[config.mk]
export PLATFORM = asap7
export DESIGN_NAME = store_align_unit_flat
export DESIGN_NICKNAME = d
export VERILOG_FILES = /design/src/rtl/store_align_if.sv /design/src/rtl/store_align_unit.sv /design/src/flat_wrapper.sv
export SDC_FILE = /design/constraint.sdc
export NUM_CORES = 1
export LEC_CHECK = 0
export BUFFER_PORTS_ARGS = -buffer_cell BUFx2_ASAP7_75t_R
export CAP_MARGIN = 20
export CORE_ASPECT_RATIO = 1.75
export CORE_MARGIN = 1
export CORE_UTILIZATION = 40
export CORNER = BC
export CTS_BUF_LIST = BUFx4_ASAP7_75t_R
export DETAILED_ROUTE_END_ITERATION = 7
export GPL_TIMING_DRIVEN = 0
export PLACE_DENSITY = 0.77
export SYNTH_ARGS = -nofsm -noshare
export SYNTH_HDL_FRONTEND = slang
export SYNTH_SLANG_ARGS = --single-unit
[constraint.sdc]
# times in ps, capacitances in fF
create_clock -name clk -period 176 [get_ports clk]
set_clock_uncertainty 5 [all_clocks]
set_input_delay 52.8 -clock clk [delete_from_list [all_inputs] [get_ports clk]]
set_output_delay 52.8 -clock clk [all_outputs]
set_load 2 [all_outputs]
[src/rtl/store_align_if.sv]
// store_align_if: request and memory-beat signals of the store alignment unit.
//   req_valid/req_ready/req_addr/req_data/req_size : store request handshake
//   mem_valid/mem_ready/mem_addr/mem_be/mem_wdata  : memory write beat handshake
//   done/err                                       : completion / rejection pulses
// Modport slave is the alignment unit; modport master is the requester/memory side.
interface store_align_if;
   logic        req_valid;
   logic        req_ready;
   logic [31:0] req_addr;
   logic [31:0] req_data;
   logic [1:0]  req_size;
   logic        mem_valid;
   logic        mem_ready;
   logic [31:0] mem_addr;
   logic [3:0]  mem_be;
   logic [31:0] mem_wdata;
   logic        done;
   logic        err;
   modport slave (
      input  req_valid, req_addr, req_data, req_size, mem_ready,
      output req_ready, mem_valid, mem_addr, mem_be, mem_wdata, done, err
   );
   modport master (
      output req_valid, req_addr, req_data, req_size, mem_ready,
      input  req_ready, mem_valid, mem_addr, mem_be, mem_wdata, done, err
   );
endinterface

[src/rtl/store_align_unit.sv]
// store_align_unit: turns byte/half/word stores into lane-positioned word-aligned memory beats.
//   clk, rst_n : clock, asynchronous active-low reset
//   bus        : store_align_if.slave (request in, memory beat out, done/err pulses)
// Macro STORE_MISALIGN_SPLIT_EN: when defined, stores crossing a word boundary are issued
// as two beats; when undefined they are rejected with err like an illegal size.
module store_align_unit (
   input logic          clk,
   input logic          rst_n,
   store_align_if.slave bus
);
`ifdef STORE_MISALIGN_SPLIT_EN
   typedef enum logic [1:0] {IDLE, BEAT0, BEAT1} state_t;
`else
   typedef enum logic [1:0] {IDLE, BEAT0} state_t;
`endif
   state_t      state, state_nx;
   logic        rdy, ready, accept, reject, split_in, last;
   logic [2:0]  in_n;
   logic [31:0] addr_q, data_q, dm, base, wd0, maddr, mwdata;
   logic [1:0]  size_q, o;
   logic [3:0]  mask, be0, mbe;
   logic        valid, done_q, err_q;
`ifdef STORE_MISALIGN_SPLIT_EN
   logic        split_q;
   logic [3:0]  be1;
   logic [31:0] wd1;
`endif
   // rdy holds ready low until the first edge after reset release
   assign ready    = rdy & (state == IDLE);
   assign accept   = bus.req_valid & ready;
   assign in_n     = bus.req_size == 2'b00 ? 3'd1 : bus.req_size == 2'b01 ? 3'd2 : 3'd4;
   assign split_in = ({1'b0, bus.req_addr[1:0]} + in_n) > 3'd4;
`ifdef STORE_MISALIGN_SPLIT_EN
   assign reject   = bus.req_size == 2'b11;
`else
   assign reject   = bus.req_size == 2'b11 || split_in;
`endif
   assign o    = addr_q[1:0];
   assign mask = size_q == 2'b00 ? 4'b0001 : size_q == 2'b01 ? 4'b0011 : 4'b1111;
   // clear bits above the access size so unused lanes stay zero
   assign dm   = size_q == 2'b00 ? {24'b0, data_q[7:0]} :
                 size_q == 2'b01 ? {16'b0, data_q[15:0]} : data_q;
   assign base = {addr_q[31:2], 2'b00};
   assign be0  = mask << o;
   assign wd0  = dm << {o, 3'b000};
`ifdef STORE_MISALIGN_SPLIT_EN
   // second beat carries the bytes that spilled past lane 3
   assign be1  = mask >> (3'd4 - {1'b0, o});
   assign wd1  = dm >> (6'd32 - {1'b0, o, 3'b000});
`endif
   always_comb begin
      state_nx = state;
      valid    = 1'b0;
      maddr    = '0;
      mbe      = '0;
      mwdata   = '0;
      last     = 1'b0;
      case (state)
         IDLE:  if (accept && !reject) state_nx = BEAT0;
         BEAT0: begin
            valid  = 1'b1;
            maddr  = base;
            mbe    = be0;
            mwdata = wd0;
`ifdef STORE_MISALIGN_SPLIT_EN
            last   = !split_q;
            if (bus.mem_ready) state_nx = split_q ? BEAT1 : IDLE;
`else
            last   = 1'b1;
            if (bus.mem_ready) state_nx = IDLE;
`endif
         end
`ifdef STORE_MISALIGN_SPLIT_EN
         BEAT1: begin
            valid  = 1'b1;
            maddr  = base + 32'd4;
            mbe    = be1;
            mwdata = wd1;
            last   = 1'b1;
            if (bus.mem_ready) state_nx = IDLE;
         end
`endif
         default: state_nx = IDLE;
      endcase
   end
   always_ff @(posedge clk or negedge rst_n) begin
      if (!rst_n) begin
         state  <= IDLE;
         rdy    <= 1'b0;
         done_q <= 1'b0;
         err_q  <= 1'b0;
         addr_q <= '0;
         data_q <= '0;
         size_q <= '0;
`ifdef STORE_MISALIGN_SPLIT_EN
         split_q <= 1'b0;
`endif
      end else begin
         state  <= state_nx;
         rdy    <= 1'b1;
         done_q <= last & bus.mem_ready;
         err_q  <= accept & reject;
         if (accept) begin
            addr_q <= bus.req_addr;
            data_q <= bus.req_data;
            size_q <= bus.req_size;
`ifdef STORE_MISALIGN_SPLIT_EN
            split_q <= split_in;
`endif
         end
      end
   end
   assign bus.req_ready = ready;
   assign bus.mem_valid = valid;
   assign bus.mem_addr  = maddr;
   assign bus.mem_be    = mbe;
   assign bus.mem_wdata = mwdata;
   assign bus.done      = done_q;
   assign bus.err       = err_q;
endmodule

[src/flat_wrapper.sv]
// flat-port wrapper written by rule: the top's interface ports become plain ports
module store_align_unit_flat 
  (clk, rst_n, bus_req_valid, bus_req_addr, bus_req_data, bus_req_size, bus_mem_ready, bus_req_ready, bus_mem_valid, bus_mem_addr, bus_mem_be, bus_mem_wdata, bus_done, bus_err);
  store_align_if bus_i ();
  input logic clk;
  input logic rst_n;
  input wire logic [$bits(bus_i.req_valid)-1:0] bus_req_valid;
  input wire logic [$bits(bus_i.req_addr)-1:0] bus_req_addr;
  input wire logic [$bits(bus_i.req_data)-1:0] bus_req_data;
  input wire logic [$bits(bus_i.req_size)-1:0] bus_req_size;
  input wire logic [$bits(bus_i.mem_ready)-1:0] bus_mem_ready;
  output wire logic [$bits(bus_i.req_ready)-1:0] bus_req_ready;
  output wire logic [$bits(bus_i.mem_valid)-1:0] bus_mem_valid;
  output wire logic [$bits(bus_i.mem_addr)-1:0] bus_mem_addr;
  output wire logic [$bits(bus_i.mem_be)-1:0] bus_mem_be;
  output wire logic [$bits(bus_i.mem_wdata)-1:0] bus_mem_wdata;
  output wire logic [$bits(bus_i.done)-1:0] bus_done;
  output wire logic [$bits(bus_i.err)-1:0] bus_err;
  assign bus_i.req_valid = bus_req_valid;
  assign bus_i.req_addr = bus_req_addr;
  assign bus_i.req_data = bus_req_data;
  assign bus_i.req_size = bus_req_size;
  assign bus_i.mem_ready = bus_mem_ready;
  assign bus_req_ready = bus_i.req_ready;
  assign bus_mem_valid = bus_i.mem_valid;
  assign bus_mem_addr = bus_i.mem_addr;
  assign bus_mem_be = bus_i.mem_be;
  assign bus_mem_wdata = bus_i.mem_wdata;
  assign bus_done = bus_i.done;
  assign bus_err = bus_i.err;
  store_align_unit u_core (.clk(clk), .rst_n(rst_n), .bus(bus_i));
endmodule
[asap7_excerpts/config.mk]
# Some lines of asap7/config.mk
# The design's config.mk overrides what is set with ?=.
export DONT_USE_CELLS          = *x1p*_ASAP7* *xp*_ASAP7*
export DONT_USE_CELLS          += SDF* ICG*
export PLACE_DENSITY ?= 0.60
export MIN_ROUTING_LAYER       ?= M2
export MIN_CLK_ROUTING_LAYER   ?= M4
export MAX_ROUTING_LAYER       ?= M7
[asap7_excerpts/tech.lef]
# Some lines of asap7/lef/asap7_tech_1x_201209.lef
LAYER M2
  TYPE ROUTING ;
  DIRECTION HORIZONTAL ;
  WIDTH 0.018 ;
  PITCH 0.045 0.036 ;
END M2
LAYER M3
  TYPE ROUTING ;
  DIRECTION VERTICAL ;
  PITCH 0.036 ;
  WIDTH 0.018 ;
END M3
LAYER M4
  TYPE ROUTING ;
  DIRECTION HORIZONTAL ;
  PITCH 0.048 ;
  WIDTH 0.024 ;
END M4
LAYER M5
  TYPE ROUTING ;
  DIRECTION VERTICAL ;
  PITCH 0.048 ;
  WIDTH 0.024 ;
END M5
LAYER M6
  TYPE ROUTING ;
  DIRECTION HORIZONTAL ;
  PITCH 0.064 ;
  WIDTH 0.032 ;
END M6
LAYER M7
  TYPE ROUTING ;
  DIRECTION VERTICAL ;
  PITCH 0.064 ;
  WIDTH 0.032 ;
  TYPE ROUTING ;
  DIRECTION VERTICAL ;
END M7
# Some lines of asap7/lef/asap7sc7p5t_28_R_1x_220121a.lef
SITE asap7sc7p5t
  CLASS CORE ;
  SIZE 0.054 BY 0.270 ;
END asap7sc7p5t
[asap7_excerpts/setRC.tcl]
# Some lines of asap7/setRC.tcl
# Resistance in kohm and capacitance in fF, per um of wire. Final timing uses extracted values instead.
set_layer_rc -layer M2 -resistance 4.62311E-02 -capacitance 1.84542E-01
set_layer_rc -layer M3 -resistance 3.63251E-02 -capacitance 1.53955E-01
set_layer_rc -layer M4 -resistance 2.03083E-02 -capacitance 1.89434E-01
set_layer_rc -layer M5 -resistance 1.93005E-02 -capacitance 1.71593E-01
set_layer_rc -layer M6 -resistance 1.18619E-02 -capacitance 1.76146E-01
set_layer_rc -layer M7 -resistance 1.25311E-02 -capacitance 1.47030E-01
set_wire_rc -signal -resistance 3.23151E-02 -capacitance 1.73323E-01
set_wire_rc -clock -resistance 5.13971E-02 -capacitance 1.44549E-01
[asap7_excerpts/cells.lib]
/* An excerpt, not the whole library; the values are those that the flow read. It holds, for a
   selection of cell families, the type with the most total area after synthesis of run 1. It also
   covers part of the worst setup path after synthesis of run 1. Delay tables are given for some
   arcs of that path, cut to the rows and columns near its slews and loads. Further tables are
   examples, with their first few index points only. Units and nominal conditions, the same in each
   file, are given once. Other cells, attributes and tables are omitted. */
/* asap7/lib/NLDM/asap7sc7p5t_AO_RVT_FF_nldm_211120.lib.gz */
library (asap7sc7p5t_AO_RVT_FF_nldm_211120) {
  delay_model : table_lookup;
  capacitive_load_unit (1,ff);
  leakage_power_unit : "1pW";
  time_unit : "1ps";
  voltage_unit : "1V";
  nom_temperature : 0;
  nom_voltage : 0.77;
  operating_conditions (PVT_0P77V_0C) {
    process : 1;
    temperature : 0;
    voltage : 0.77;
  }
  cell (AO21x1_ASAP7_75t_R) {
    area : 0.08748;
    leakage_power () {
      value : 82.0151;
    }
    pin (Y) {
      direction : output;
      function : "(A1 * A2) + (B)";
      max_capacitance : 46.08;
    }
    pin (A1) {
      direction : input;
      capacitance : 0.620008;
      rise_capacitance : 0.620008;
      fall_capacitance : 0.611597;
    }
    pin (A2) {
      direction : input;
      capacitance : 0.634173;
      rise_capacitance : 0.634173;
      fall_capacitance : 0.634001;
    }
    pin (B) {
      direction : input;
      capacitance : 0.634463;
      rise_capacitance : 0.626818;
      fall_capacitance : 0.634463;
    }
  }
}
/* asap7/lib/NLDM/asap7sc7p5t_INVBUF_RVT_FF_nldm_220122.lib.gz */
library (asap7sc7p5t_INVBUF_RVT_FF_nldm_211120) {
  lu_table_template (delay_template_7x7_x1) {
    variable_1 : input_net_transition;
    variable_2 : total_output_net_capacitance;
  }
  cell (BUFx2_ASAP7_75t_R) {
    area : 0.0729;
    pin (Y) {
      direction : output;
      function : "A";
      max_capacitance : 92.16;
      timing () {
        related_pin : "A";
        timing_sense : positive_unate;
        timing_type : combinational;
        cell_fall (delay_template_7x7_x1) {
          index_1 ("10, 20, 40, 80");
          index_2 ("5.76, 11.52, 23.04");
          values ( \
            "21.0313, 27.9712, 41.4448", \
            "24.1683, 31.066, 44.5322", \
            "29.1814, 36.1697, 49.6531", \
            "36.0939, 43.2757, 56.7233" \
          );
        }
      }
    }
    pin (A) {
      direction : input;
      capacitance : 0.577042;
      rise_capacitance : 0.577042;
      fall_capacitance : 0.576706;
    }
  }
}
/* asap7/lib/NLDM/asap7sc7p5t_OA_RVT_FF_nldm_211120.lib.gz */
library (asap7sc7p5t_OA_RVT_FF_nldm_211120) {
  lu_table_template (delay_template_7x7_x1) {
    variable_1 : input_net_transition;
    variable_2 : total_output_net_capacitance;
  }
  cell (OA211x2_ASAP7_75t_R) {
    area : 0.11664;
    pin (Y) {
      direction : output;
      function : "(A1 * B * C) + (A2 * B * C)";
      max_capacitance : 92.16;
      timing () {
        related_pin : "A1";
        timing_sense : positive_unate;
        timing_type : combinational;
        cell_fall (delay_template_7x7_x1) {
          index_1 ("5, 10, 20");
          index_2 ("1.44, 2.88, 5.76");
          values ( \
            "22.3442, 25.1284, 29.6738", \
            "23.382, 26.1797, 30.7215", \
            "25.5373, 28.3181, 32.8476" \
          );
        }
      }
      timing () {
        related_pin : "A2";
        timing_sense : positive_unate;
        timing_type : combinational;
        cell_fall (delay_template_7x7_x1) {
          index_1 ("10, 20, 40");
          index_2 ("1.44, 2.88");
          values ( \
            "23.5575, 26.3436", \
            "26.6167, 29.4031", \
            "32.2548, 35.0184" \
          );
        }
      }
    }
    pin (A1) {
      direction : input;
      capacitance : 0.541166;
      rise_capacitance : 0.536639;
      fall_capacitance : 0.541166;
    }
    pin (A2) {
      direction : input;
      capacitance : 0.570419;
      rise_capacitance : 0.570067;
      fall_capacitance : 0.570419;
    }
    pin (B) {
      direction : input;
      capacitance : 0.437017;
      rise_capacitance : 0.437017;
      fall_capacitance : 0.430291;
    }
    pin (C) {
      direction : input;
      capacitance : 0.447261;
      rise_capacitance : 0.447261;
      fall_capacitance : 0.439142;
    }
  }
}
/* asap7/lib/NLDM/asap7sc7p5t_SIMPLE_RVT_FF_nldm_211120.lib.gz */
library (asap7sc7p5t_SIMPLE_RVT_FF_nldm_250407) {
  cell (AND4x1_ASAP7_75t_R) {
    area : 0.10206;
    cell_leakage_power : 60.849;
    leakage_power () {
      value : 60.849;
    }
    pin (Y) {
      direction : output;
      function : "(A * B * C * D)";
      max_capacitance : 46.08;
    }
    pin (A) {
      direction : input;
      capacitance : 0.65759;
      rise_capacitance : 0.656388;
      fall_capacitance : 0.65759;
    }
    pin (B) {
      direction : input;
      capacitance : 0.613859;
      rise_capacitance : 0.613859;
      fall_capacitance : 0.603316;
    }
    pin (C) {
      direction : input;
      capacitance : 0.612111;
      rise_capacitance : 0.612111;
      fall_capacitance : 0.600632;
    }
    pin (D) {
      direction : input;
      capacitance : 0.630056;
      rise_capacitance : 0.630056;
      fall_capacitance : 0.617848;
    }
  }
}
/* asap7/lib/NLDM/asap7sc7p5t_SEQ_RVT_FF_nldm_220123.lib */
library (asap7sc7p5t_SEQ_RVT_FF_nldm_220123) {
  lu_table_template (delay_template_7x7) {
    variable_1 : input_net_transition;
    variable_2 : total_output_net_capacitance;
  }
  power_lut_template (passive_power_template_7x1) {
    variable_1 : input_transition_time;
  }
  cell (DFFASRHQNx1_ASAP7_75t_R) {
    area : 0.37908;
    leakage_power () {
      value : 190.671;
    }
    pin (QN) {
      direction : output;
      function : "IQN";
      max_capacitance : 46.08;
      timing () {
        related_pin : "CLK";
        timing_sense : non_unate;
        timing_type : rising_edge;
        cell_fall (delay_template_7x7) {
          index_1 ("5, 10, 20");
          index_2 ("1.44, 2.88");
          values ( \
            "40.4407, 46.7566", \
            "41.9779, 48.2945", \
            "44.7739, 51.0991" \
          );
        }
      }
    }
    pin (CLK) {
      direction : input;
      capacitance : 0.503152;
      rise_capacitance : 0.503152;
      fall_capacitance : 0.502958;
      internal_power () {
        when : "(!D * !RESETN * !SETN * !QN)";
        rise_power (passive_power_template_7x1) {
          index_1 ("5, 10");
          values ( \
            "0.3345, 0.32966" \
          );
        }
      }
    }
    pin (D) {
      direction : input;
      capacitance : 0.623429;
      rise_capacitance : 0.623429;
      fall_capacitance : 0.620511;
    }
    pin (RESETN) {
      direction : input;
      capacitance : 0.802909;
      rise_capacitance : 0.802909;
      fall_capacitance : 0.800303;
    }
    pin (SETN) {
      direction : input;
      capacitance : 1.16446;
      rise_capacitance : 1.16211;
      fall_capacitance : 1.16446;
    }
    ff (IQN,IQNN) {
      clear : "!SETN";
      clocked_on : "CLK";
      next_state : "!D";
      preset : "!RESETN";
    }
  }
}
# Word-level counts from Yosys, hierarchy flattened
# Index checks and enable logic that the tools add are counted.
# classes
eq_ne	6
reduce_logical	7
magnitude_cmp	1
bitwise	4
n_mux	13
addsub	1
shift	2
# op_table
operator	count
two-way mux 32 bit	4
<< shifter 32 x 5 -> 32 bit	1
two-way mux 4 bit	3
equality test 2 x 1 -> 1 bit (second input constant)	3
zero test 2 bit	3
two-way mux 3 bit	2
AND 1 bit	4
two-way mux 2 bit	2
!= test 2 bit (second input constant)	2
one-hot mux 2 bit (2 select lines)	1
<< shifter 4 x 2 -> 4 bit	1
adder 2 x 3 -> 3 bit	1
greater-than comparator 3 bit (second input constant)	1
equality test 2 bit (second input constant)	1
AND reduction 2 bit	1
logical AND 1 bit	1
zero test 1 bit	1
logical OR 1 bit	1
two-way mux 1 bit	1
# totals
wordCells	41
out_inout_bits	72
input_bits	70
register_bits	71

# Logic depth before layout (Yosys ltp)
# Gate-level depths: netlist of run 1.
# depth
ltp_word	10
mapped_depth	6
mapped_depth_nobuf	3

# Least setup slack after synthesis of run 1
# Ideal clock, no wire load.
# synth_timing
kind	register -> output
from	register u_core.addr_q[0]
to	output bus_mem_wdata[22]
t_arrival_ps	140.0
path_buffers	2
path_slack_ps	-21.8
required_ps	118.2
stages_incl_launch_ff	5
cell_sequence	DFFASRHQNx1 -> BUFx2 -> BUFx2 -> OA211x2 -> OA211x2
# synth_via
elab_chain_len	2
# synth_lines
item	line	source
from (decl)	store_align_unit.sv:19	logic [31:0] addr_q, data_q, dm, base, wd0, maddr, mwdata;
from (signal assigned)	store_align_unit.sv:104	addr_q <= bus.req_addr;
<< shifter 32 x 5 -> 32 bit	store_align_unit.sv:45	assign wd0 = dm << {o, 3'b000};
two-way mux 32 bit	store_align_unit.sv:58	case (state)
to (decl)	flat_wrapper.sv:16	output wire logic [$bits(bus_i.mem_wdata)-1:0] bus_mem_wdata;
# Every way passes these cells.

# Worst setup path in the final report of run 1
# layout_timing
from	register u_core.addr_q[0]
to	output bus_mem_wdata[26]
# The elaborated chain is that of the path after synthesis.

# Cells and area after synthesis of run 1, for the excerpt's cell types
# synth_cell_usage
lib_cell	count	total_area_um2
DFFASRHQNx1	70	26.536
AO21x1	92	8.048
AND4x1	70	7.144
BUFx2	42	3.062
OA211x2	8	0.933
other types (17)	191	14.930
total	473	60.653

# Cell delays on the worst setup path before layout of run 1
# Ideal clock, no wire load.
# synth_path_start
kind	register -> output
launch_clk_at_ps	0.0
# synth_arcs
lib_cell	arc	edge_in_out	in_slew_ps	fanout	load_cap_fF	arc_delay_ps	out_arrival_ps
DFFASRHQNx1	CLK->QN	rise->fall	0.0	3	1.73	40.2	40.2
BUFx2	A->Y	fall->fall	20.6	10	7.40	26.3	66.5
BUFx2	A->Y	fall->fall	21.4	10	6.06	24.9	91.4
OA211x2	A2->Y	fall->fall	18.2	1	0.54	24.3	115.7
OA211x2	A1->Y	fall->fall	9.1	1	2.00	24.3	140.0
# synth_path_end
t_arrival_ps	140.0
required_ps	118.2
path_slack_ps	-21.8

==> results of run 1 <==
-- cell usage after synthesis --
master / count
TIEHIx1: 1
AND2x2: 20
DFFASRHQNx1: 70
BUFx6f: 5
AO32x1: 10
AND3x1: 4
OA211x2: 8
INVx3: 1
AND4x1: 70
BUFx2: 42
OR3x1: 1
OAI22x1: 1
BUFx3: 1
INVx1: 71
AOI21x1: 11
OA21x2: 4
AO221x1: 2
NOR2x1: 53
AO31x2: 2
TIELOx1: 1
AO21x1: 92
NAND2x1: 3
-- path summary, 6_finish.rpt --
check / to / cells past startpoint
max: bus_mem_wdata[26] / 5
min: u_core.state[0] / 2
max reg2reg: u_core.addr_q[7] / 7
min reg2reg: u_core.addr_q[10] / 1
max in group asynchronous: u_core.data_q[11] / 1
min in group asynchronous: u_core.addr_q[8] / 1
-- power by group through the flow --
stage	clock [mW]	sequential (mW)	combinational, mW
after floorplan	0	0.701	0.502
after global placement	0	0.712	0.645
after detailed placement	0	0.714	0.653
after CTS	0.386	0.711	0.735
after global routing	0.404	0.724	0.795
final	0.384	0.719	0.767
-- metal layers --
layer  GRT usage [%]  share of wire, %  wire length, um
M4              3.09               9.1              159
M7                 0                 0                0
M6                 0                 0                0
M3              22.6                55              953
M5              6.22               8.6              150
M2              17.7                28              484
-- area by class of cell --
| cell class | instances | area (um2) | share of cell area (%) |
|---|---|---|---|
| Buffer | 48 | 5.67 | 6.52 |
| Clock buffer | 9 | 0.919 | 1.06 |
| Clock inverter | 7 | 0.583 | 0.670 |
| Inverter | 72 | 3.28 | 3.77 |
| Multi-Input combinational cell | 282 | 29.4 | 33.8 |
| Sequential cell | 70 | 26.5 | 30.5 |
| Tap cell | 120 | 3.50 | 4.02 |
| Tie cell | 73 | 3.19 | 3.67 |
| Timing Repair Buffer | 159 | 13.9 | 16.0 |
-- through the flow --
stage / total power [mW] / area (um2) / setup TNS, ps / utilization (%) / hold slack [ps]
global route: 1.92 / 87.0 / -5090 / 58.2 / 2.20
floorplan: 1.20 / 65.0 / -121 / - / 30.9
CTS: 1.83 / 85.3 / -4594 / 57.0 / 3.66
detailed placement: 1.37 / 78.6 / -1431 / 52.6 / 35.3
finish: 1.87 / 87.0 / -4622 / 58.2 / 5.11
global placement: 1.36 / 78.6 / -1374 / 52.6 / 34.6
-- state kept, by name (all words and copies together), names as in the netlist --
name,cells
u_core.size_q,2
u_core.bus.done,1
u_core.bus.err,1
u_core.rdy,1
u_core.data_q,32
u_core.state,1
u_core.addr_q,32
-- what timing repair did --
action / CTS / global route
setup buffers: 11 / 5
cloned: 4 / 1
pin swaps: 0 / 0
gates resized for setup: 97 / 28
endpoints found under the setup margin: 68 / 71
-- cell families after synthesis --
group | synth area share (%)
DFF | 43.8
AOI/OAI and AO/OA | 21.0
and+or+nand+nor | 23.5
other | 0.144
buffers and inverters | 11.6
-- placed cells by master, fill, tap and decap left out, drive strengths merged --
cell,n
NAND2,3
AOI21,11
DFFASRHQN,70
BUF,216
AO31,2
OA211,8
AO32,10
OAI22,1
OR3,1
TIEHI,71
TIELO,2
NOR2,53
AND4,70
AO21,92
AND3,4
INV,79
AND2,21
AO221,2
OA21,4
==> out/metrics.yaml, run 1 <==
worst_setup_path:
  cp_cell_sequence: "BUFx6f -> BUFx6f -> AO21x1 -> AO32x1 -> BUFx2"
  crit_type: "register to output pin"
  worstPathRequired_ps: 118
  end_kind: "output pin"
  start_kind: "register"
  path_delay_family: "buffers and inverters"
  setup.worst_path.start: "u_core.addr_q[0]"
  cp_max_fo: 10
  cp_slowest_cell: "DFFASRHQNx1"
  cpMostUsedCell: "BUFx6f"
  regToRegSetupSlack_ps: 3
  timing.rr.start: "u_core.state[0]"
  critPathMaxStageDelay_ps: 51
  arrival_ps: 199
  critical_path_buf_inv_count: 3
clock_tree:
  cts_max_level: 3
  cts_tree: "built"
  ctsHoldBuffers: 0
  clk_path_buf_depth: 2
  clock_latency_ps: 47
  clock_sinks: 70
  cts_root_buf: "BUFx4"
  clk_pin_slew_worst_paths_ps: 19
  cts_buffers: 9
placement:
  port_buffers: 139
  place_inst: 803
  post-place-ws_ps: -29.5
  place.gp.congestion: 0.568
  dpl.hpwl_um: 1350
timing:
  fin_ws_ps: -81.3
  fmax_ghz: 3.89
  fin_crit_sh_pct: 146
  finalCriticalPeriod_ps: 257
  slew_violations: 0
  setup_viol: 68
  rsz0062_at_grt: "yes"
  hold_viol: 0
  worst_pin_slew_ps: 238
  slew_headroom_pct: 25.5
detailed_routing:
  avgRoutedWirePerCell_um: 2.08
  via_per_inst: 6.46
  ant_nets: 0
  vias: 5430
  remaining_drc_errors: 0
  drtIter0Drc: 120
  firstDrtPassIters: 4
  wirelength_um: 1750
die:
  fp.dieH_um: 18.3
  rows: 60
  die_w_um: 11.3
  start_util_pct: 40.5
  design.portCount: 142
  core_area_um2: 150
  die_area_um2: 207
final_layout:
  nFillCells: 825
  syn2layout_area_growth_pct: 43.4
  final_cells: 840
  final_nets: 785
  drive_gt1_share_pct: 41.0
  antenna_cells: 0
pwr:
  leakage_nw: 47.5
  switching_power_uw: 730
  internal-power_mw: 1.14
  clkPwrFrac_pct: 20.5
  p_sw_share_pct: 39.0
  p_per_area_nw_per_um2: 21500
  p_seq_share_pct: 38.4
  combinationalPowerShare_pct: 41.0
  peakVddDrop_mv: 5.65
job:
  drv_cap: 0
worst_hold_path:
  min_from: "bus_mem_ready"
  worst_hold_path_type: "input port to register"
grt:
  grt_pass1_vias: 5350
  overflow: 0
  track_usage_pct: 10.2
  grt_max_degree: 71
  grt_pass1_wl_um: 2630
run_status:
  status: "finished, violations left"
  violations: "negative setup slack"
logic_synthesis:
  syn_area_um2: 60.7
  ys_warn_count: 1
  netlist.area_leader.share_pct: 43.8
  synth_cells: 473
  seq_area_frac_synth_pct: 43.8
  synth-seq-cells: 70
  synth.avg_cell_area_um2: 0.128
  ys_types: 22
  synth.area.top_cells: "DFFASRHQNx1, AO21x1, AND4x1"
  yosys.area.top_type: "DFFASRHQNx1"
No activity file was read; power rests on OpenSTA's default activity.
==> inputs of run 2 (changes only) <==
ABC_AREA = 1   (was default)
==> run 2 against run 1 <==
- the run still ends with negative setup slack unresolved
- synthesized cell count fell by 8.9%
- wire length is 0.69% lower
- critical path type unchanged
- power is 7.9% higher
- final cell count decreased by 3.3%
- register-to-register slack worse by 29 ps
- area after synthesis is 2.6% lower
- critical path depth up 3
- global-route usage grew 0.47 points
==> out/metrics.yaml, run 2 <==
logic_synthesis:
  ys_types: 24  # +9.1%
  async_flop_share_pct: 100  # unchanged
  netlist.area_leader.share_pct: 44.9  # +1.2 points
  ys_warn_count: 1  # unchanged
  synth_cells: 431  # -8.9%
  syn_area_um2: 59.0  # -2.6%
  yosys.area.top_type: "DFFASRHQNx1"
  synth-seq-cells: 70  # unchanged
  synth.area.top_cells: "DFFASRHQNx1, NOR2x1, AO21x1"
  synthTopCellsByCount: "NOR2x1, AO21x1, DFFASRHQNx1"
  synthFlopType: "DFFASRHQNx1"
  synth_most_common_cell: "NOR2x1"
  synth.avg_cell_area_um2: 0.137  # +6.8%
  seq_area_frac_synth_pct: 44.9  # +1.2 points
timing:
  hold_slack_ps: 11.8  # +6.72 ps
  worst_pin_slew_ps: 238  # +0.134 ps
  rsz0062_at_grt: "yes"
  fmax_ghz: 4.00  # +2.9%
  setup_viol: 136  # +100%
  fin_crit_sh_pct: 142  # -4.1 points
  hold_viol: 0  # unchanged
  fin_ws_ps: -74.1  # +7.16 ps
  slew_violations: 0  # unchanged
  finalCriticalPeriod_ps: 250  # -7.16 ps
  slew_headroom_pct: 25.5  # -0.042 points
worst_hold_path:
  worst_hold_path_type: "input port to register"
clock_tree:
  cts_buffers: 9  # unchanged
  clock_sinks: 70  # unchanged
  ctsHoldBuffers: 0  # unchanged
  cts_root_buf: "BUFx4"
  clk_path_buf_depth: 2  # unchanged
  cts_tree: "built"
  cts_max_level: 3  # unchanged
  clock_latency_ps: 46  # about the same
  clk_pin_slew_worst_paths_ps: 17  # -2 ps
worst_setup_path:
  cp_cell_sequence: "BUFx6f -> INVx6 -> BUFx12f -> NAND2x2 -> AND2x4 -> OAI21x1 -> AOI21x1 -> BUFx3"
  end_kind: "output pin"
  crit_type: "register to output pin"
  cp_max_fo: 6  # -4
  cp_slowest_cell: "DFFASRHQNx1"
  worstPathRequired_ps: 118  # about the same
  arrival_ps: 192  # -7 ps
  critPathMaxStageDelay_ps: 44  # -7 ps
  start_kind: "register"
final_layout:
  reg_top3: "u_core.addr_q x32, u_core.data_q x32, u_core.size_q x2"
  final_nets: 759  # -3.3%
  final_cell_mix: "BUFx2, AO21x1, TIEHIx1"
  drive_gt1_share_pct: 44.1  # +3.1 points
  antenna_cells: 0  # unchanged
  finish.utilization_pct: 62.1  # +3.9 points
  final_common_cell: "BUFx2"
  syn2layout_area_growth_pct: 52.8
die:
  die_w_um: 11.2  # -1.1%
  core_area_um2: 145  # -2.8%
  start_util_pct: 40.6  # +0.072 points
  die_area_um2: 202  # -2.3%
  design.portCount: 142  # unchanged
  rows: 59  # -1.7%
  fp.dieH_um: 18.1  # -1.2%
pwr:
  peakVddDrop_mv: 5.95  # +5.4%
  leakage_nw: 51.8  # +9.1%
  clkPwrFrac_pct: 19.3  # -1.2 points
  p_per_area_nw_per_um2: 22400  # +4.1%
  switching_power_uw: 783  # +7.3%
  internal-power_mw: 1.23  # +8.4%
  p_sw_share_pct: 38.8  # -0.23 points
  p_seq_share_pct: 36.6  # -1.8 points
  combinationalPowerShare_pct: 44.0  # +3.0 points
placement:
  place.gp.congestion: 0.632  # +11%
  dpl.hpwl_um: 1260  # -7.2%
  port_buffers: 139  # unchanged
detailed_routing:
  wirelength_um: 1740  # -0.69%
  remaining_drc_errors: 0  # unchanged
  drtIter0Drc: 73  # -39%
  via_per_inst: 6.18  # -4.4%
  firstDrtPassIters: 4  # unchanged
  vias: 5018  # -7.6%
  ant_nets: 0  # unchanged
  avgRoutedWirePerCell_um: 2.14  # +2.7%
grt:
  grt_pass1_wl_um: 2650  # +0.76%
  track_usage_pct: 10.7  # +0.47 points
  grt_pass1_vias: 5098  # -4.7%
  grt_max_degree: 71  # unchanged
  overflow: 0  # unchanged
run_status:
  status: "finished, violations left"
  violations: "negative setup slack"
job:
  drv_cap: 0  # unchanged
[run 2: changes by cell type after synthesis, sizes merged, moves of 9 or more]
| cell | change |
|---|---|
| AND4 | -70 |
| NOR2 | +40 |
| INV | -39 |
| AND3 | +22 |
| OAI21 | +22 |
| AO21 | -21 |
| NAND2 | +15 |
| BUF | -13 |
| AO32 | -10 |
| OA21 | +10 |
| AND2 | -9 |
[run 2: critical path, delay by kind of cell, from the launching register on]
kind / cells / cell delay [ps]
buffers and inverters: 4 / 55
and+or+nand+nor: 2 / 24
AOI/OAI and AO/OA: 2 / 18
DFF: 1 / 44
[run 2: metrics by stage]
stage	total power [mW]	setup slack (ps)	std cells	setup TNS [ps]	area [um2]
after floorplan	1.27	-7.64	502	-122	63.3
after global placement	1.41	-32.7	759	-1303	76.9
after detailed placement	1.42	-33.3	759	-1409	76.9
after CTS	1.99	-73.5	812	-5741	89.4
after global routing	2.08	-81.2	812	-6452	90.2
final	2.02	-74.1	812	-5659	90.2
[run 2: kinds of logic after synthesis]
logic type	Yosys count	synth area share [%]
other cells	2	0.148
buf+inv	68	7.70
compound gates	135	23.8
simple gates	156	23.4
flops	70	44.9
[run 2: cell type report]
| cell class | count | area (um2) |
|---|---|---|
| Timing Repair Buffer | 176 | 16.7 |
| Tie cell | 73 | 3.19 |
| Tap cell | 118 | 3.44 |
| Sequential cell | 70 | 26.5 |
| Fill cell | 693 | 55.2 |
| Buffer | 34 | 6.12 |
| Multi-Input combinational cell | 291 | 31.0 |
| Clock inverter | 4 | 0.292 |
| Inverter | 33 | 1.71 |
| Timing Repair inverter | 1 | 0.0875 |
| Clock buffer | 12 | 1.22 |
[run 2: routing by layer]
layer | global-route usage, % | vias to the layer above | wire, um | part of all wire [%]
M4 | 3.64 | 110 | 164 | 9.5
M2 | 18.3 | 2678 | 484 | 28
M5 | 5.23 | 2 | 125 | 7.2
M1 | - | 1854 | - | -
M3 | 24.6 | 374 | 960 | 55
M6 | 0 | 0 | 0 | 0
M7 | 0 | - | 0 | 0
[run 2: path summary, 6_finish.rpt]
check | start | to | slack, ps | depth (start not counted)
worst max-delay path | u_core.addr_q[0] | bus_mem_wdata[25] | -74 | 8
worst min-delay path | bus_req_addr[9] | u_core.addr_q[9] | 12 | 2
worst max register to register | u_core.state[0] | u_core.addr_q[14] | -26 | 9
worst min register to register | u_core.data_q[27] | u_core.data_q[27] | 44 | 2
max in group asynchronous | rst_n | u_core.data_q[16] | 71 | 1
min in group asynchronous | rst_n | u_core.addr_q[18] | 48 | 1
[run 2: power by group through the flow]
stage                     clock [mW]  sequential [mW]  combinational [mW]
after floorplan                    0            0.717               0.549
after global placement             0            0.732               0.682
after detailed placement           0            0.735               0.690
after CTS                      0.391            0.737               0.866
after global routing           0.410            0.744               0.920
final                          0.390            0.739               0.889
[run 2: repair_timing]
| item | 4_1_cts | 5_1_grt |
|---|---|---|
| gates cloned | 17 | 0 |
| setup buffers | 20 | 3 |
| pin swaps | 27 | 6 |
| endpoints found under the setup margin | 124 | 136 |
| gates resized for setup | 190 | 31 |
==> inputs of run 3 (changes only) <==
BUFFER_PORTS_ARGS = -buffer_cell BUFx4_ASAP7_75t_R   (was -buffer_cell BUFx2_ASAP7_75t_R)
CORE_UTILIZATION = 49   (was 40)
PLACE_DENSITY = 0.89   (was 0.77)
SLEW_MARGIN = 15   (was default)
==> run 3 against run 2 <==
- final cell count decreased by 0.37%
- flip-flop and latch count unchanged
- core utilization rose by 21 points
- critical path depth is 3 lower
- the flow still finishes with violations (negative setup slack)
- global-route usage up 2.0 points
- count of clock-buffer cells in the layout fell by 2
- worst setup slack worse by 13 ps
==> out/metrics.yaml, run 3 (same netlist as run 2, synthesis figures left out) <==
run_status:
  status: "finished, violations left"
  violations: "negative setup slack"
pwr:
  peakVddDrop_mv: 6.14  # +3.2%
  clkPwrFrac_pct: 18.0  # -1.3 points
  internal-power_mw: 1.30  # +5.2%
  p_per_area_nw_per_um2: 22200  # -0.57%
  switching_power_uw: 873  # +11%
  p_seq_share_pct: 34.8  # -1.8 points
  finalPower_mw: 2.17  # +7.6%
  p_sw_share_pct: 40.2  # +1.4 points
  combinationalPowerShare_pct: 47.2  # +3.2 points
  leakage_nw: 61.5  # +19%
detailed_routing:
  drtIter0Drc: 57  # -22%
  wirelength_um: 2170  # +25%
  remaining_drc_errors: 0  # unchanged
  vias: 5676  # +13%
  firstDrtPassIters: 4  # unchanged
  via_per_inst: 7.02  # +14%
  avgRoutedWirePerCell_um: 2.69  # +26%
  ant_nets: 0  # unchanged
final_layout:
  final_cells: 809  # -0.37%
  drive_gt1_share_pct: 47.8  # +3.7 points
  final_nets: 768  # +1.2%
  syn2layout_area_growth_pct: 65.4
  final_common_cell: "BUFx4"
  nFillCells: 378  # -45%
  finalInstanceArea_um2: 97.6  # +8.2%
  final_cell_mix: "BUFx4, AO21x1, TIEHIx1"
  reg_top3: "u_core.addr_q x32, u_core.data_q x32, u_core.size_q x2"
  antenna_cells: 0  # unchanged
clock_tree:
  clk_pin_slew_worst_paths_ps: 19  # +2 ps
  cts_max_level: 3  # unchanged
  ctsHoldBuffers: 0  # unchanged
  clock_latency_ps: 48  # +2 ps
  clock_sinks: 70  # unchanged
  cts_root_buf: "BUFx4"
  clk_path_buf_depth: 2  # unchanged
  cts_buffers: 9  # unchanged
  cts_tree: "built"
timing:
  setup_viol: 136  # unchanged
  fin_crit_sh_pct: 150  # +7.5 points
  fmax_ghz: 3.80  # -5.0%
  rsz0062_at_grt: "yes"
  fin_ws_ps: -87.4  # -13.3 ps
  slew_violations: 0  # unchanged
  hold_viol: 0  # unchanged
  worst_pin_slew_ps: 151  # -87.9 ps
  slew_headroom_pct: 52.9  # +27 points
  finalCriticalPeriod_ps: 263  # +13.3 ps
  fin_setup_tns_ps: -8596  # -2937 ps
worst_setup_path:
  critPathMaxStageDelay_ps: 60  # +17 ps
  cp_slowest_cell: "DFFASRHQNx1"
  end_kind: "output pin"
  cp_max_fo: 8  # +2
  start_kind: "register"
  arrival_ps: 206  # +13 ps
  crit_type: "register to output pin"
  worstPathRequired_ps: 118  # about the same
  cp_cell_sequence: "BUFx6f -> NOR2x2 -> INVx5 -> OAI21x1 -> BUFx4"
grt:
  grt_max_degree: 71  # unchanged
  grt_pass1_vias: 5116  # +0.35%
  grt_pass1_wl_um: 2650  # about the same
  track_usage_pct: 12.6  # +2.0 points
  overflow: 0  # unchanged
die:
  rows: 53  # -10%
  design.portCount: 142  # unchanged
  start_util_pct: 49.9  # +9.3 points
  fp.dieH_um: 16.5  # -8.6%
  die_area_um2: 170  # -16%
  die_w_um: 10.3  # -7.9%
  core_area_um2: 118  # -19%
placement:
  place_inst: 747  # -1.6%
  place.gp.congestion: 0.601  # -4.8%
  port_buffers: 139  # unchanged
  dpl.hpwl_um: 1230  # -2.5%
  placed_cell_area_um2: 80.6  # +4.8%
worst_hold_path:
  worst_hold_path_type: "input port to async pin"
job:
  drv_cap: 0  # unchanged
run 3: cell types whose count changed in the layout (fill, tap and decap cells not counted), sizes merged:
cell,delta
INV,+2
BUF,+7
run 3: worst paths after layout:
kind / start / cells after the start / to / slack [ps]
worst min-delay path: rst_n / 1 / u_core.addr_q[22] / 15
worst min register to register: u_core.data_q[25] / 2 / u_core.data_q[25] / 45
max in group asynchronous: rst_n / 1 / u_core.data_q[16] / 109
worst max-delay path: u_core.state[0] / 5 / bus_mem_wdata[21] / -87
worst max register to register: u_core.state[0] / 11 / u_core.data_q[10] / -60
min in group clk: bus_req_addr[5] / 2 / u_core.addr_q[5] / 15
run 3: what timing repair did:
| action | 4_1_cts | 5_1_grt |
|---|---|---|
| endpoints found under the setup margin | 123 | 137 |
| resized for setup | 133 | 153 |
| setup buffers | 18 | 15 |
| pin swaps | 22 | 13 |
| gates cloned | 7 | 9 |
run 3: routing by layer:
layer	routed length, um	vias to the layer above	track usage, %	share of wire [%]
M1	-	1872	-	-
M7	0	-	0	0
M2	543	3057	20.7	25
M3	1210	604	28.7	56
M6	0	0	0	0
M4	257	143	5.32	12
M5	163	0	6.94	7.5
run 3: cell type report:
class	count	area, um2	area share [%]
Multi-Input combinational cell	291	32.4	33.1
Sequential cell	70	26.5	27.2
Timing Repair Buffer	186	23.4	23.9
Buffer	33	5.77	5.91
Tie cell	73	3.19	3.27
Tap cell	106	3.09	3.17
Inverter	33	1.74	1.78
Clock buffer	10	1.02	1.05
Clock inverter	6	0.452	0.463
Timing Repair inverter	1	0.117	0.119
run 3: metrics by stage:
| step | hold WS [ps] | worst slack [ps] | utilization (%) |
|---|---|---|---|
| final | 14.9 | -87.4 | 82.6 |
| after global routing | 13.6 | -90.2 | 82.6 |
| after CTS | 16.0 | -77.2 | 75.3 |
| after detailed placement | 45.3 | -36.9 | 68.2 |
| after global placement | 44.8 | -35.5 | 68.2 |
| after floorplan | 30.9 | -7.64 | - |
run 3: critical path: cells and delay by family, from the launching register on:
kind | cells | cell delay [ps]
AO/OA/AOI/OAI | 1 | 16
buffers and inverters | 3 | 58
AND/OR/NAND/NOR | 1 | 16
flip-flops | 1 | 60
run 3: power groups by stage:
stage | Sequential [mW] | Combinational, mW | Clock [mW]
after global routing | 0.759 | 1.05 | 0.404
after CTS | 0.720 | 0.867 | 0.379
after detailed placement | 0.734 | 0.735 | 0
after floorplan | 0.717 | 0.549 | 0
after global placement | 0.731 | 0.726 | 0
final | 0.755 | 1.03 | 0.391
